## src/rtl/aes_bist_ctrl_if.sv

```systemverilog
// Control/status bundle between the AES BIST sequencer, the system/debug
// controller, the TPG/MISR pair and the datapath bist_mode mux.
interface aes_bist_ctrl_if #(
  parameter int WIDTH = 8,
  parameter int CNT_W = 16
);
  logic             start;
  logic             abort;
  logic [WIDTH-1:0] golden_sig;
  logic [WIDTH-1:0] misr_sig;
  logic             misr_rst;
  logic             misr_en;
  logic             tpg_rst;
  logic             tpg_en;
  logic             bist_mode;
  logic             busy;
  logic             done;
  logic             pass;
  logic             fail;
  logic [CNT_W-1:0] phase_cnt;

  // Environment side: controller requests plus signature sources.
  modport master (
    output start, abort, golden_sig, misr_sig,
    input  misr_rst, misr_en, tpg_rst, tpg_en, bist_mode,
    input  busy, done, pass, fail, phase_cnt
  );

  // Sequencer side.
  modport slave (
    input  start, abort, golden_sig, misr_sig,
    output misr_rst, misr_en, tpg_rst, tpg_en, bist_mode,
    output busy, done, pass, fail, phase_cnt
  );
endinterface

```

## src/rtl/aes_bist_ctrl.sv

```systemverilog
// BIST sequencer for the 8-bit AES datapath: INIT, WARMUP, RUN, FLUSH and
// COMPARE phases, then a one-cycle DONE pulse with a sticky pass/fail result.
module aes_bist_ctrl #(
  parameter int WIDTH         = 8,
  parameter int NUM_PATTERNS  = 256,
  parameter int WARMUP_CYCLES = 17,
  parameter int SETTLE_CYCLES = 2,
  parameter int CNT_W         = 16
) (
  input  logic           clk,
  input  logic           rst,
  aes_bist_ctrl_if.slave bus
);

  localparam int MAX_LEN_WS = (WARMUP_CYCLES > SETTLE_CYCLES) ? WARMUP_CYCLES : SETTLE_CYCLES;
  localparam int MAX_LEN    = (NUM_PATTERNS > MAX_LEN_WS) ? NUM_PATTERNS : MAX_LEN_WS;

  generate
    if (NUM_PATTERNS < 1) begin : g_bad_num_patterns
      $error("aes_bist_ctrl: NUM_PATTERNS must be at least 1");
    end
    if ((MAX_LEN >> CNT_W) != 0) begin : g_bad_cnt_w
      $error("aes_bist_ctrl: CNT_W too narrow for the longest phase");
    end
    if (WARMUP_CYCLES < 0 || SETTLE_CYCLES < 0) begin : g_bad_len
      $error("aes_bist_ctrl: phase lengths must not be negative");
    end
  endgenerate

  // Terminal counts; a zero-length phase is never entered, so its value is unused.
  localparam logic [CNT_W-1:0] WARM_LAST  = CNT_W'(WARMUP_CYCLES > 0 ? WARMUP_CYCLES - 1 : 0);
  localparam logic [CNT_W-1:0] RUN_LAST   = CNT_W'(NUM_PATTERNS - 1);
  localparam logic [CNT_W-1:0] FLUSH_LAST = CNT_W'(SETTLE_CYCLES > 0 ? SETTLE_CYCLES - 1 : 0);
  localparam logic [CNT_W-1:0] CNT_ONE    = CNT_W'(1);

  typedef enum logic [2:0] {
    S_IDLE,
    S_INIT,
    S_WARMUP,
    S_RUN,
    S_FLUSH,
    S_COMPARE,
    S_DONE
  } state_t;

  typedef struct packed {
    logic misr_rst;
    logic misr_en;
    logic tpg_rst;
    logic tpg_en;
    logic bist_mode;
    logic busy;
    logic done;
    logic pass;
    logic fail;
  } outs_t;

  state_t           state, state_d;
  logic [CNT_W-1:0] cnt, cnt_d;
  outs_t            outs_q, outs_d;
  logic [WIDTH-1:0] misr_s, golden_s;
  logic             match;
  logic             aborting;
  logic             accepting;

  assign misr_s   = bus.misr_sig;
  assign golden_s = bus.golden_sig;
  assign match    = (misr_s == golden_s);

  // abort is honoured only while a test is actually in flight.
  assign aborting  = bus.abort && (state != S_IDLE) && (state != S_DONE);
  assign accepting = (state == S_IDLE) && bus.start && !bus.abort;

  // NOTE: every signal written in an always_comb gets a default first, so no
  // path leaves it unassigned and no latch is inferred.
  always_comb begin
    state_d = state;
    case (state)
      S_IDLE:    if (accepting) state_d = S_INIT;
      S_INIT:    state_d = (WARMUP_CYCLES > 0) ? S_WARMUP : S_RUN;
      S_WARMUP:  if (cnt == WARM_LAST) state_d = S_RUN;
      S_RUN:     if (cnt == RUN_LAST) state_d = (SETTLE_CYCLES > 0) ? S_FLUSH : S_COMPARE;
      S_FLUSH:   if (cnt == FLUSH_LAST) state_d = S_COMPARE;
      S_COMPARE: state_d = S_DONE;
      S_DONE:    state_d = S_IDLE;
      default:   state_d = S_IDLE;
    endcase
    if (aborting) state_d = S_IDLE;
  end

  // Counter restarts at 0 on entry to a counted phase and reads 0 elsewhere.
  always_comb begin
    cnt_d = '0;
    if ((state_d == state) &&
        (state_d == S_WARMUP || state_d == S_RUN || state_d == S_FLUSH)) begin
      cnt_d = cnt + CNT_ONE;
    end
  end

  // Moore outputs decoded from the next state so they register alongside it.
  always_comb begin
    outs_d      = '0;
    outs_d.pass = outs_q.pass;
    outs_d.fail = outs_q.fail;
    case (state_d)
      S_INIT: begin
        outs_d.misr_rst  = 1'b1;
        outs_d.tpg_rst   = 1'b1;
        outs_d.bist_mode = 1'b1;
        outs_d.busy      = 1'b1;
      end
      S_WARMUP, S_RUN: begin
        outs_d.tpg_en    = 1'b1;
        outs_d.misr_en   = 1'b1;
        outs_d.bist_mode = 1'b1;
        outs_d.busy      = 1'b1;
      end
      S_FLUSH: begin
        outs_d.misr_en   = 1'b1;
        outs_d.bist_mode = 1'b1;
        outs_d.busy      = 1'b1;
      end
      S_COMPARE: begin
        outs_d.bist_mode = 1'b1;
        outs_d.busy      = 1'b1;
      end
      S_DONE:  outs_d.done = 1'b1;
      default: ;
    endcase

    if (accepting || aborting) begin
      outs_d.pass = 1'b0;
      outs_d.fail = 1'b0;
    end else if (state == S_COMPARE) begin
      outs_d.pass = match;
      outs_d.fail = !match;
    end
  end

  // NOTE: sequential state uses non-blocking assignments so every register
  // samples pre-edge values regardless of statement order.
  always_ff @(posedge clk) begin
    // NOTE: reset is synchronous and active-high, matching the rest of this
    // clock domain; it is sampled only on the rising edge.
    if (rst) begin
      state  <= S_IDLE;
      cnt    <= '0;
      outs_q <= '0;
    end else begin
      state  <= state_d;
      cnt    <= cnt_d;
      outs_q <= outs_d;
    end
  end

  assign bus.misr_rst  = outs_q.misr_rst;
  assign bus.misr_en   = outs_q.misr_en;
  assign bus.tpg_rst   = outs_q.tpg_rst;
  assign bus.tpg_en    = outs_q.tpg_en;
  assign bus.bist_mode = outs_q.bist_mode;
  assign bus.busy      = outs_q.busy;
  assign bus.done      = outs_q.done;
  assign bus.pass      = outs_q.pass;
  assign bus.fail      = outs_q.fail;
  assign bus.phase_cnt = cnt;

endmodule

```

## src/flat_wrapper.sv

```systemverilog
// flat-port wrapper written by rule: the top's interface ports become plain ports
module aes_bist_ctrl_flat 
#(
  parameter int WIDTH         = 8,
  parameter int NUM_PATTERNS  = 256,
  parameter int WARMUP_CYCLES = 17,
  parameter int SETTLE_CYCLES = 2,
  parameter int CNT_W         = 16
)
  (clk, rst, bus_start, bus_abort, bus_golden_sig, bus_misr_sig, bus_misr_rst, bus_misr_en, bus_tpg_rst, bus_tpg_en, bus_bist_mode, bus_busy, bus_done, bus_pass, bus_fail, bus_phase_cnt);
  aes_bist_ctrl_if #(.WIDTH(WIDTH), .CNT_W(CNT_W)) bus_i ();
  input  logic clk;
  input  logic rst;
  input wire logic [$bits(bus_i.start)-1:0] bus_start;
  input wire logic [$bits(bus_i.abort)-1:0] bus_abort;
  input wire logic [$bits(bus_i.golden_sig)-1:0] bus_golden_sig;
  input wire logic [$bits(bus_i.misr_sig)-1:0] bus_misr_sig;
  output wire logic [$bits(bus_i.misr_rst)-1:0] bus_misr_rst;
  output wire logic [$bits(bus_i.misr_en)-1:0] bus_misr_en;
  output wire logic [$bits(bus_i.tpg_rst)-1:0] bus_tpg_rst;
  output wire logic [$bits(bus_i.tpg_en)-1:0] bus_tpg_en;
  output wire logic [$bits(bus_i.bist_mode)-1:0] bus_bist_mode;
  output wire logic [$bits(bus_i.busy)-1:0] bus_busy;
  output wire logic [$bits(bus_i.done)-1:0] bus_done;
  output wire logic [$bits(bus_i.pass)-1:0] bus_pass;
  output wire logic [$bits(bus_i.fail)-1:0] bus_fail;
  output wire logic [$bits(bus_i.phase_cnt)-1:0] bus_phase_cnt;
  assign bus_i.start = bus_start;
  assign bus_i.abort = bus_abort;
  assign bus_i.golden_sig = bus_golden_sig;
  assign bus_i.misr_sig = bus_misr_sig;
  assign bus_misr_rst = bus_i.misr_rst;
  assign bus_misr_en = bus_i.misr_en;
  assign bus_tpg_rst = bus_i.tpg_rst;
  assign bus_tpg_en = bus_i.tpg_en;
  assign bus_bist_mode = bus_i.bist_mode;
  assign bus_busy = bus_i.busy;
  assign bus_done = bus_i.done;
  assign bus_pass = bus_i.pass;
  assign bus_fail = bus_i.fail;
  assign bus_phase_cnt = bus_i.phase_cnt;
  aes_bist_ctrl #(.WIDTH(WIDTH), .NUM_PATTERNS(NUM_PATTERNS), .WARMUP_CYCLES(WARMUP_CYCLES), .SETTLE_CYCLES(SETTLE_CYCLES), .CNT_W(CNT_W)) u_core (.clk(clk), .rst(rst), .bus(bus_i));
endmodule
```

## config.mk

```make
export PLATFORM = asap7
export DESIGN_NAME = aes_bist_ctrl_flat
export DESIGN_NICKNAME = d
export VERILOG_FILES = /design/src/rtl/aes_bist_ctrl_if.sv /design/src/rtl/aes_bist_ctrl.sv /design/src/flat_wrapper.sv
export SDC_FILE = /design/constraint.sdc
export NUM_CORES = 1
export LEC_CHECK = 0
export BUFFER_PORTS_ARGS = -buffer_cell BUFx2_ASAP7_75t_R
export CORE_UTILIZATION = 59
export CORNER = WC
export CTS_BUF_LIST = BUFx4_ASAP7_75t_R
export DETAILED_ROUTE_END_ITERATION = 6
export PLACE_DENSITY = 0.91
export SLEW_MARGIN = 20
export SYNTH_ARGS = -nofsm -noshare
export SYNTH_HDL_FRONTEND = slang
export SYNTH_SLANG_ARGS = --single-unit
```

## constraint.sdc

```tcl
# times in ps, capacitances in fF
create_clock -name clk -period 1100 [get_ports clk]
set_input_delay 55 -clock clk [delete_from_list [all_inputs] [get_ports clk]]
set_output_delay 55 -clock clk [all_outputs]
set_load 2 [all_outputs]
```

; Word level (Yosys, flattened, before mapping)
; Cells that the tools add are included.
[classes]
magnitude_cmp = 0
div = 0
shifts = 0
reduce_logical = 17
eq_ne = 17
mul = 0
add_sub_neg = 1
muxes = 11
bitwise = 1
[op_table]
columns = cell, count
row1 = $pmux W3 S6, 1
row2 = $add A16 B1 Y16 const B, 1
row3 = $eq A16 B1 Y1 const B, 1
row4 = $eq A16 B5 Y1 const B, 1
row5 = $eq A16 B8 Y1 const B, 1
row6 = $eq A3 B3 Y1 const B, 5
row7 = $mux W3, 5
row8 = $eq A3 B2 Y1 const B, 4
row9 = $eq A8 B8 Y1, 1
row10 = $eq A3 B1 Y1 const B, 2
row11 = $reduce_or A2 Y1, 3
row12 = $logic_and A1 B1 Y1, 5
row13 = $reduce_or A5 Y1, 1
row14 = $mux W1, 4
row15 = $eq A3 B3 Y1, 1
row16 = $logic_not A3 Y1, 1
row17 = $logic_or A1 B1 Y1, 3
row18 = $ne A3 B3 Y1 const B, 1
row19 = $reduce_bool A3 Y1, 1
row20 = $reduce_or A3 Y1, 1
row21 = $logic_not A1 Y1, 2
row22 = $mux W2, 1
row23 = $not A1 Y1, 1
[totals]
ram_bits = 0
elab_cells = 57
latch_bits = 0
memories = 0
ff_bits = 27
mem_bits_ro = 0
out_inout_bits = 25

; Longest topological paths before layout
; Gate-level depths: netlist (run 1).
[depth]
word_depth = 12
mapped_depth = 9
ltp_nobuf = 6

; Worst setup path after synthesis (run 1)
; OpenSTA, ideal clock, no wires.
[synth_timing]
path_kind = register -> register
startpoint = register u_core.cnt[0], in the netlist u_core.bus.phase_cnt[0]
endpoint = register u_core.cnt[15], in the netlist u_core.bus.phase_cnt[15]
arrival_time_ps = 513.4
slack_ps = 558.3
stages_incl_launch_ff = 8
n_path_buf = 1
period_less_slack_ps = 541.7
path_cell_list = DFFHQNx1 OR4x1 OR5x1 BUFx3 OR5x1 OR4x1 XNOR2x2 OA21x2
[synth_between]
elab_chain_len = 10
[synth_rtl]
columns = item, line
row1 = from (decl), aes_bist_ctrl.sv:59  ; logic [CNT_W-1:0] cnt, cnt_d;
row2 = from (signal assigned), aes_bist_ctrl.sv:151  ; cnt <= cnt_d;
row3 = "$eq A16 B1 Y1, or another cell as far along", aes_bist_ctrl.sv:83  ; S_FLUSH: if (cnt == FLUSH_LAST) state_d = S_COMPARE;
row4 = $mux W3 (on tied branches), "aes_bist_ctrl.sv:83, aes_bist_ctrl.sv:81, aes_bist_ctrl.sv:82"
row5 = $pmux W3 S6, aes_bist_ctrl.sv:78  ; case (state)
row6 = $mux W3, aes_bist_ctrl.sv:88  ; if (aborting) state_d = S_IDLE;
row7 = $eq A3 B2 Y1, aes_bist_ctrl.sv:95  ; (state_d == S_WARMUP || state_d == S_RUN || state_d == S_FLUSH)) begin
row8 = $logic_or A1 B1 Y1 (2 in series), aes_bist_ctrl.sv:95
row9 = $logic_and A1 B1 Y1, aes_bist_ctrl.sv:94  ; if ((state_d == state) &&
row10 = $not A1 Y1 (no line), n/a
row11 = $reduce_or A2 Y1 (no line), n/a
; Parallel ways exist; a longest one is shown, timed or not.
; A chain may end at the register's enable or synchronous reset.

; Worst setup path in the final report (run 1)
; Ends and elaborated chain as after synthesis.

==> results of run 1 <==
per-layer routing:
metal,share of wire [%],vias to the layer above
M3,48,89
M1,-,610
M7,0,-
M6,0,0
M2,34,745
M4,8.8,35
M5,8.8,0
layout make-up:
cell class | count | area [µm²]
multi-input combinational | 95 | 10.5
fill | 163 | 9.19
sequential | 26 | 7.58
timing repair buffer | 44 | 3.21
inverter | 31 | 1.36
tap | 42 | 1.22
clock buffer | 3 | 0.306
path summary, 6_finish.rpt:
kind | start | end | slack [ps] | cells past startpoint
setup / recovery | u_core.bus.phase_cnt[0]$_SDFF_PP0_ | u_core.bus.phase_cnt[15]$_SDFF_PP0_ | 542 | 6
hold / removal | rst | u_core.state[0]$_SDFF_PP0_ | 14 | 3
hold reg to reg | u_core.bus.phase_cnt[0]$_SDFF_PP0_ | u_core.bus.phase_cnt[0]$_SDFF_PP0_ | 111 | 1
setup reg to reg | u_core.bus.phase_cnt[0]$_SDFF_PP0_ | u_core.bus.phase_cnt[15]$_SDFF_PP0_ | 542 | 6
state kept, by name, summed over array words and instances (netlist names):
signal	flops
u_core.bus.pass	1
u_core.bus.busy	1
u_core.bus.fail	1
u_core.bus.misr_en	1
u_core.bus.misr_rst	1
u_core.bus.phase_cnt	16
u_core.bus.tpg_en	1
u_core.bus.done	1
u_core.state	3
kinds of logic (layout without fill, tap and decap cells):
group	after synthesis	after routing	synth area share (%)
DFF	26	26	36.7
buffers and inverters	47	78	12.4
xor gates and xnor gates	16	16	12.4
and+or+nand+nor	46	46	21.3
AOI/OAI and AO/OA	33	33	17.2
metrics by stage:
stage	utilization, %	hold WS, ps	setup WS, ps	cells
2_1_floorplan	-	66.8	558	168
3_3_place_gp	71.6	100	550	238
6_report	72.5	13.8	542	241
5_1_grt	72.5	14.4	527	241
3_5_place_dp	71.6	100	541	238
4_1_cts	72.5	13.4	541	241
cells in the final DEF, fill, tap and decap left out, types with 8 or more instances in the layout:
cell type,n
OA21x2_ASAP7_75t_R,12
XNOR2x2_ASAP7_75t_R,14
BUFx2_ASAP7_75t_R,44
INVx1_ASAP7_75t_R,31
OA211x2_ASAP7_75t_R,10
DFFHQNx1_ASAP7_75t_R,26
AND4x1_ASAP7_75t_R,10
AND2x2_ASAP7_75t_R,8
worst max-delay path, cell delays in order (launching register included):
cell and delay, ps:
DFFHQNx1_ASAP7_75t_R 109, OR4x1_ASAP7_75t_R 79, OR5x1_ASAP7_75t_R 108, OR5x1_ASAP7_75t_R 99, OR4x1_ASAP7_75t_R 69, XNOR2x2_ASAP7_75t_R 46
OA21x2_ASAP7_75t_R 30
report_power, final:
part           total, mW  internal [mW]  switching [mW]
Sequential        0.0228         0.0224        0.000353
Clock            0.00986        0.00389         0.00597
Combinational    0.00531        0.00294         0.00209
==> reports/qor_table.md, run 1 <==
| Quantity | Reported |
|:---|:---|
| Core box area | 33.4 µm² |
| Number of buffer cells added on primary ports | 44 |
| Most common library cells after synthesis | 31 x INVx1_ASAP7_75t_R, 26 x DFFHQNx1_ASAP7_75t_R, 14 x BUFx2_ASAP7_75t_R, 14 x XNOR2x2_ASAP7_75t_R, 12 x OA21x2_ASAP7_75t_R |
| Max FO, Critical Path | 7 |
| Proportion of netlist area held by the largest area contributor | 36.7% |
| Global-route wire length before repair | 601 µm |
| Arrival time of the worst setup path | 619 ps |
| Global-route usage over all layers | 7.58% |
| Clock tree sinks | 26 |
| Most area-hungry cell type in the Yosys netlist | DFFHQNx1_ASAP7_75t_R |
| Number of antenna-violating nets in the routed design | 0 |
| Cts repair resizes | 0 |
| Prevailing post-synth register cell | DFFHQNx1_ASAP7_75t_R |
| FP Rows | 21 |
| Transition time of the tightest slew-check pin | 170 ps |
| Setup crit start kind | flip-flop |
| Die Width | 7.92 µm |
| Clock tree from TritonCTS | built |
| Clock transition at the registers of the reported paths | 39 ps |
| Share of the yosys chip area belonging to registers | 36.7% |
| Setup bufs post-CTS | 0 |
| Pin count of the biggest net entering global routing | 17 |
| Die area | 62.6 µm² |
| Post-detailed-placement cell area | 23.9 µm² |
| Number of warnings reported in the yosys synthesis log | 1 |
| Clock root cell | BUFx4_ASAP7_75t_R |
| Violation count after the first detailed-route iteration | 25 |
| Io pins | 45 |
| Clock Skews | 4.15 ps |
| Final min period | 558 ps |
| Data required, critical path | 1161 ps |
| Post-synthesis instance total | 168 |
| HPWL Detailed | 292 µm |
| Insertion delay of the later-clocked pin in the worst-skew pair | 76 ps |
| Maximum clock path buffer count | 2 |
| Number of detailed-route iterations in the first pass | 2 |
| Total of endpoints with negative setup slack in the final report | 0 |
| Total vias in the final route | 1479 |
| Deepest level of the CTS H-tree | 1 |
| Number of nets produced by synthesis | 188 |
| Mean Syn Cell Area | 0.123 µm² |
| Worst slew margin relative to its limit | 46.9% |
| Hold violation count in the final report | 0 |
| Most used standard cell by instance count after synthesis | INVx1_ASAP7_75t_R |
| Die span in y | 7.92 µm |
| GR M2 Demand/Resource | 14.0% |
| Global Route M4 Usage | 2.75% |
| NumNets Final | 221 |
| Post-layout power | 38.0 µW |
| Outcome | finished clean |
| Initial core utilization | 61.9% |
| IR Drop Worst-Case VDD | 1240 µV |
| WL/cell | 1.51 µm |
| WL M3 | 176 µm |
| Global-route track usage on M3 | 15.9% |
| Total Negative Setup Slacks | 0 ps |
| Max-slew violation total from the final report | 0 |
| Share of final-layout standard cells stronger than drive strength 1 | 47.7% |
| PD cells | 1570 nW/µm² |
| Critical path class | reg -> reg |
| Pleak | 350 nW |
| Synth cell types | 23 |
| Hold Crit Class | in -> reg |
| Routability congestion estimate from global placement | 0.512 |
| Sort of element at the end of the critical path | flip-flop |
| Quantity of hold-fixing buffers added after cts | 0 |
| Amount of wire on M4 after detailed routing | 32 µm |
| Setup repair after global routing missed its margin | no |
| Layout overhead on the synthesized area | 17.2% |
| DRC violation count after routing | 0 |
| Main area contributors after synthesis | DFFHQNx1_ASAP7_75t_R 37%, XNOR2x2_ASAP7_75t_R 11%, INVx1_ASAP7_75t_R 6.6% |
| Vias/cell | 6.14 |
| M2 layer wirelength in the final routing | 123 µm |
| Via count of the first global-routing pass | 1528 |
| Number of buffers created by CTS | 3 |
| Number of synthesized register bits | 26 |
| Overall overflow remaining after global route | 0 |
| Peak Freq | 1790 MHz |
| Count of antenna diodes in the layout | 0 |
| Count of maximum capacitance violations | 0 |
| Share of synthesized flip-flops with an asynchronous set or reset | 0% |
| Detailed Route WL | 365 µm |
| Final critical-path share of the clock period | 50.8% |
| Final instance area | 24.2 µm² |
| Peak-usage layer in the global routing report | M3 |
| Syn Std Cell Area | 20.6 µm² |
Power figures use the tool's default switching activity.
==> run 2: changes to the inputs <==
Settings changed: CORE_UTILIZATION 59 to 49, PLACE_DENSITY 0.91 to 0.81.
Clock period 1100 ps to 490 ps, I/O delays scaled along.
==> reports/qor_table.md, run 2 (synthesis gave the netlist of run 1 again) <==
| Quantity | Reported | Delta |
|:---|:---|:---|
| Outcome | finished clean |  |
| Setup repair after global routing missed its margin | no |  |
| Final core occ | 63.7% | -8.8 points |
| Commonest non-fill, non-tap cells in the layout | 58 x BUFx2_ASAP7_75t_R, 31 x INVx1_ASAP7_75t_R, 26 x DFFHQNx1_ASAP7_75t_R |  |
| Internal power summed over all cells | 65.9 µW | +130% |
| FP Rows | 23 | +9.5% |
| Number of buffers created by CTS | 3 | unchanged |
| Io pins | 45 | unchanged |
| Clock root cell | BUFx4_ASAP7_75t_R |  |
| HPWL Detailed | 301 µm | +2.9% |
| Clock tree sinks | 26 | unchanged |
| Critical path, cell by cell | OR4x1 > OR5x1 > OR5x1 > OR4x1 > XNOR2x2 > OA21x2 |  |
| Max-slew violation total from the final report | 0 | unchanged |
| IR Drop Worst-Case VDD | 1250 µV | +1.3% |
| Global-route usage over all layers | 6.84% | -0.74 points |
| Total of endpoints with negative setup slack in the final report | 0 | unchanged |
| Share of total power in sequential cells | 59.6% | -0.5 points |
| Max FFs per register | 16 | unchanged |
| Count of fill cells added during filler insertion | 233 | +43% |
| Sort of element at the end of the critical path | flip-flop |  |
| Register Area | 7.58 µm² | unchanged |
| Hold violation count in the final report | 0 | unchanged |
| Endpoint of the most critical setup path | u_core.bus.phase_cnt[15]$_SDFF_PP0_ |  |
| Worst reg2reg path endpoint | u_core.bus.phase_cnt[15]$_SDFF_PP0_ |  |
| CP startpoint | u_core.bus.phase_cnt[3]$_SDFF_PP0_ |  |
| Total Negative Setup Slacks | 0 ps | unchanged |
| Worst R2R Setup Slack | 15 ps | -527 ps |
| Peak Freq | 2100 MHz | +17% |
| Global-route wire length before repair | 621 µm | +3.3% |
| Commonest non-fill, non-tap cell in the layout | BUFx2_ASAP7_75t_R |  |
| Vias/cell | 5.97 | -2.7% |
| Die span in y | 8.49 µm | +7.3% |
| Deepest level of the CTS H-tree | 1 | unchanged |
| Detailed Route WL | 367 µm | +0.55% |
| NetSw | 19.0 µW | +130% |
| Switching power as a share of total power | 22.3% | +0.16 points |
| Arrival time of the worst setup path | 537 ps | -82 ps |
| Max FO, Critical Path | 5 | -2 |
| Overall overflow remaining after global route | 0 | unchanged |
| Worst path slowest cell | DFFHQNx1_ASAP7_75t_R |  |
| Final min period | 475 ps | -83.0 ps |
| Pleak | 374 nW | +6.8% |
| Die area | 72.1 µm² | +15% |
| Initial core utilization | 51.7% | -10 points |
| Hold Crit Class | in -> reg |  |
| Layout overhead on the synthesized area | 23.1% |  |
| Clock Skews | 4.56 ps | +0.406 ps |
| Count of antenna diodes in the layout | 0 | unchanged |
| Transition time of the tightest slew-check pin | 94.0 ps | -75.9 ps |
| DRC violation count after routing | 0 | unchanged |
| Total vias in the final route | 1553 | +5.0% |
| Routability congestion estimate from global placement | 0.490 | -4.4% |
| NumNets Final | 236 | +6.8% |
| Start of the worst register-to-register path | u_core.bus.phase_cnt[3]$_SDFF_PP0_ |  |
| Number of buffer cells added on primary ports | 44 | unchanged |
| Largest stage delay, worst path | 86 ps | -23 ps |
| Worst reg-to-reg path cell count | 6 | unchanged |
| Insertion delay of the later-clocked pin in the worst-skew pair | 77 ps | about the same |
| Clock network fraction of design power | 26.1% | +0.2 points |
| Core box area | 39.9 µm² | +20% |
| Clock transition at the registers of the reported paths | 39 ps | about the same |
| PD cells | 3360 nW/µm² | +110% |
| WL/cell | 1.41 µm | -6.8% |
| Final critical-path share of the clock period | 97.0% | +46 points |
| Setup crit start kind | flip-flop |  |
| Worst hold start | rst |  |
| Pin count of the biggest net entering global routing | 17 | unchanged |
| Count of maximum capacitance violations | 0 | unchanged |
| Comb power frac | 14.3% | +0.3 points |
| Die Width | 8.49 µm | +7.3% |
| Multi-input logic area | 10.5 µm² | unchanged |
| Maximum clock path buffer count | 2 | unchanged |
| Worst slew margin relative to its limit | 70.6% | +24 points |
| Cts repair resizes | 0 | unchanged |
| Data required, critical path | 552 ps | -609 ps |
| Violation count after the first detailed-route iteration | 34 | +36% |
| Clock tree from TritonCTS | built |  |
| Via count of the first global-routing pass | 1545 | +1.1% |
| Number of detailed-route iterations in the first pass | 2 | unchanged |
| Share of final-layout standard cells stronger than drive strength 1 | 51.4% | +3.7 points |
| Number of antenna-violating nets in the routed design | 0 | unchanged |
| Critical path class | reg -> reg |  |
| Post-layout power | 85.3 µW | +120% |
[run 2: cell count changes in the layout (fill, tap and decap cells not counted)]
| cell | change |
|---|---|
| BUFx2_ASAP7_75t_R | +14 |
| BUFx3_ASAP7_75t_R | +1 |
[run 2: how the worst min path moves through the flow]
stage | depth (start not counted) | endpoint | slack, ps
2_1_floorplan | 2 | u_core.state[0]$_SDFF_PP0_ | 36
3_3_place_gp | 3 | u_core.state[0]$_SDFF_PP0_ | 71
3_5_place_dp | 3 | u_core.state[0]$_SDFF_PP0_ | 70
4_1_cts | 4 | u_core.state[0]$_SDFF_PP0_ | 6
5_1_grt | 4 | u_core.state[0]$_SDFF_PP0_ | 7
6_report | 4 | u_core.state[0]$_SDFF_PP0_ | 7
[run 2: power by group through the flow]
stage | logic (mW) | clock network (mW) | registers [mW]
after floorplan | 0.00837 | 0 | 0.0529
after global placement | 0.0120 | 0 | 0.0530
after detailed placement | 0.0121 | 0 | 0.0530
after CTS | 0.0123 | 0.0226 | 0.0509
after global routing | 0.0128 | 0.0242 | 0.0508
final | 0.0122 | 0.0222 | 0.0509
[run 2: repair_timing]
item | CTS | global route
hold buffers | 1 | 0
endpoints found under the hold margin | 3 | 0
setup endpoints to repair | 0 | 0
setup buffers | 0 | 0
[run 2: area by class of cell]
type / instances / share of cell area, %
Timing Repair Buffer: 59 / 17.0
Clock buffer: 3 / 1.20
Inverter: 31 / 5.34
Sequential cell: 26 / 29.8
Multi-Input combinational cell: 95 / 41.4
Tap cell: 46 / 5.28
[run 2: metal layers]
layer  routed length (µm)  up-vias  global-route usage (%)
M2                    124      785                    12.8
M7                      0        -                       0
M5                     34        0                    4.19
M6                      0        0                       0
M4                     34       35                    2.62
M1                      -      640                       -
M3                    174       93                    13.9
[run 2: worst max-delay path, delay by kind of cell (launching register included)]
| kind | cells | cell delay (ps) |
|---|---|---|
| flops | 1 | 86 |
| compound gates | 1 | 31 |
| xor+xnor | 1 | 47 |
| simple gates | 4 | 296 |
[run 2: stage by stage]
step | hold slack (ps) | setup slack, ps | instance area, µm² | cells
2_1_floorplan | 36.3 | -33.9 | 20.7 | 168
3_3_place_gp | 70.5 | 23.3 | 25.0 | 256
3_5_place_dp | 70.4 | 17.3 | 25.0 | 256
4_1_cts | 5.57 | 15.6 | 25.4 | 260
5_1_grt | 7.48 | 4.12 | 25.4 | 260
6_report | 6.98 | 14.7 | 25.4 | 260
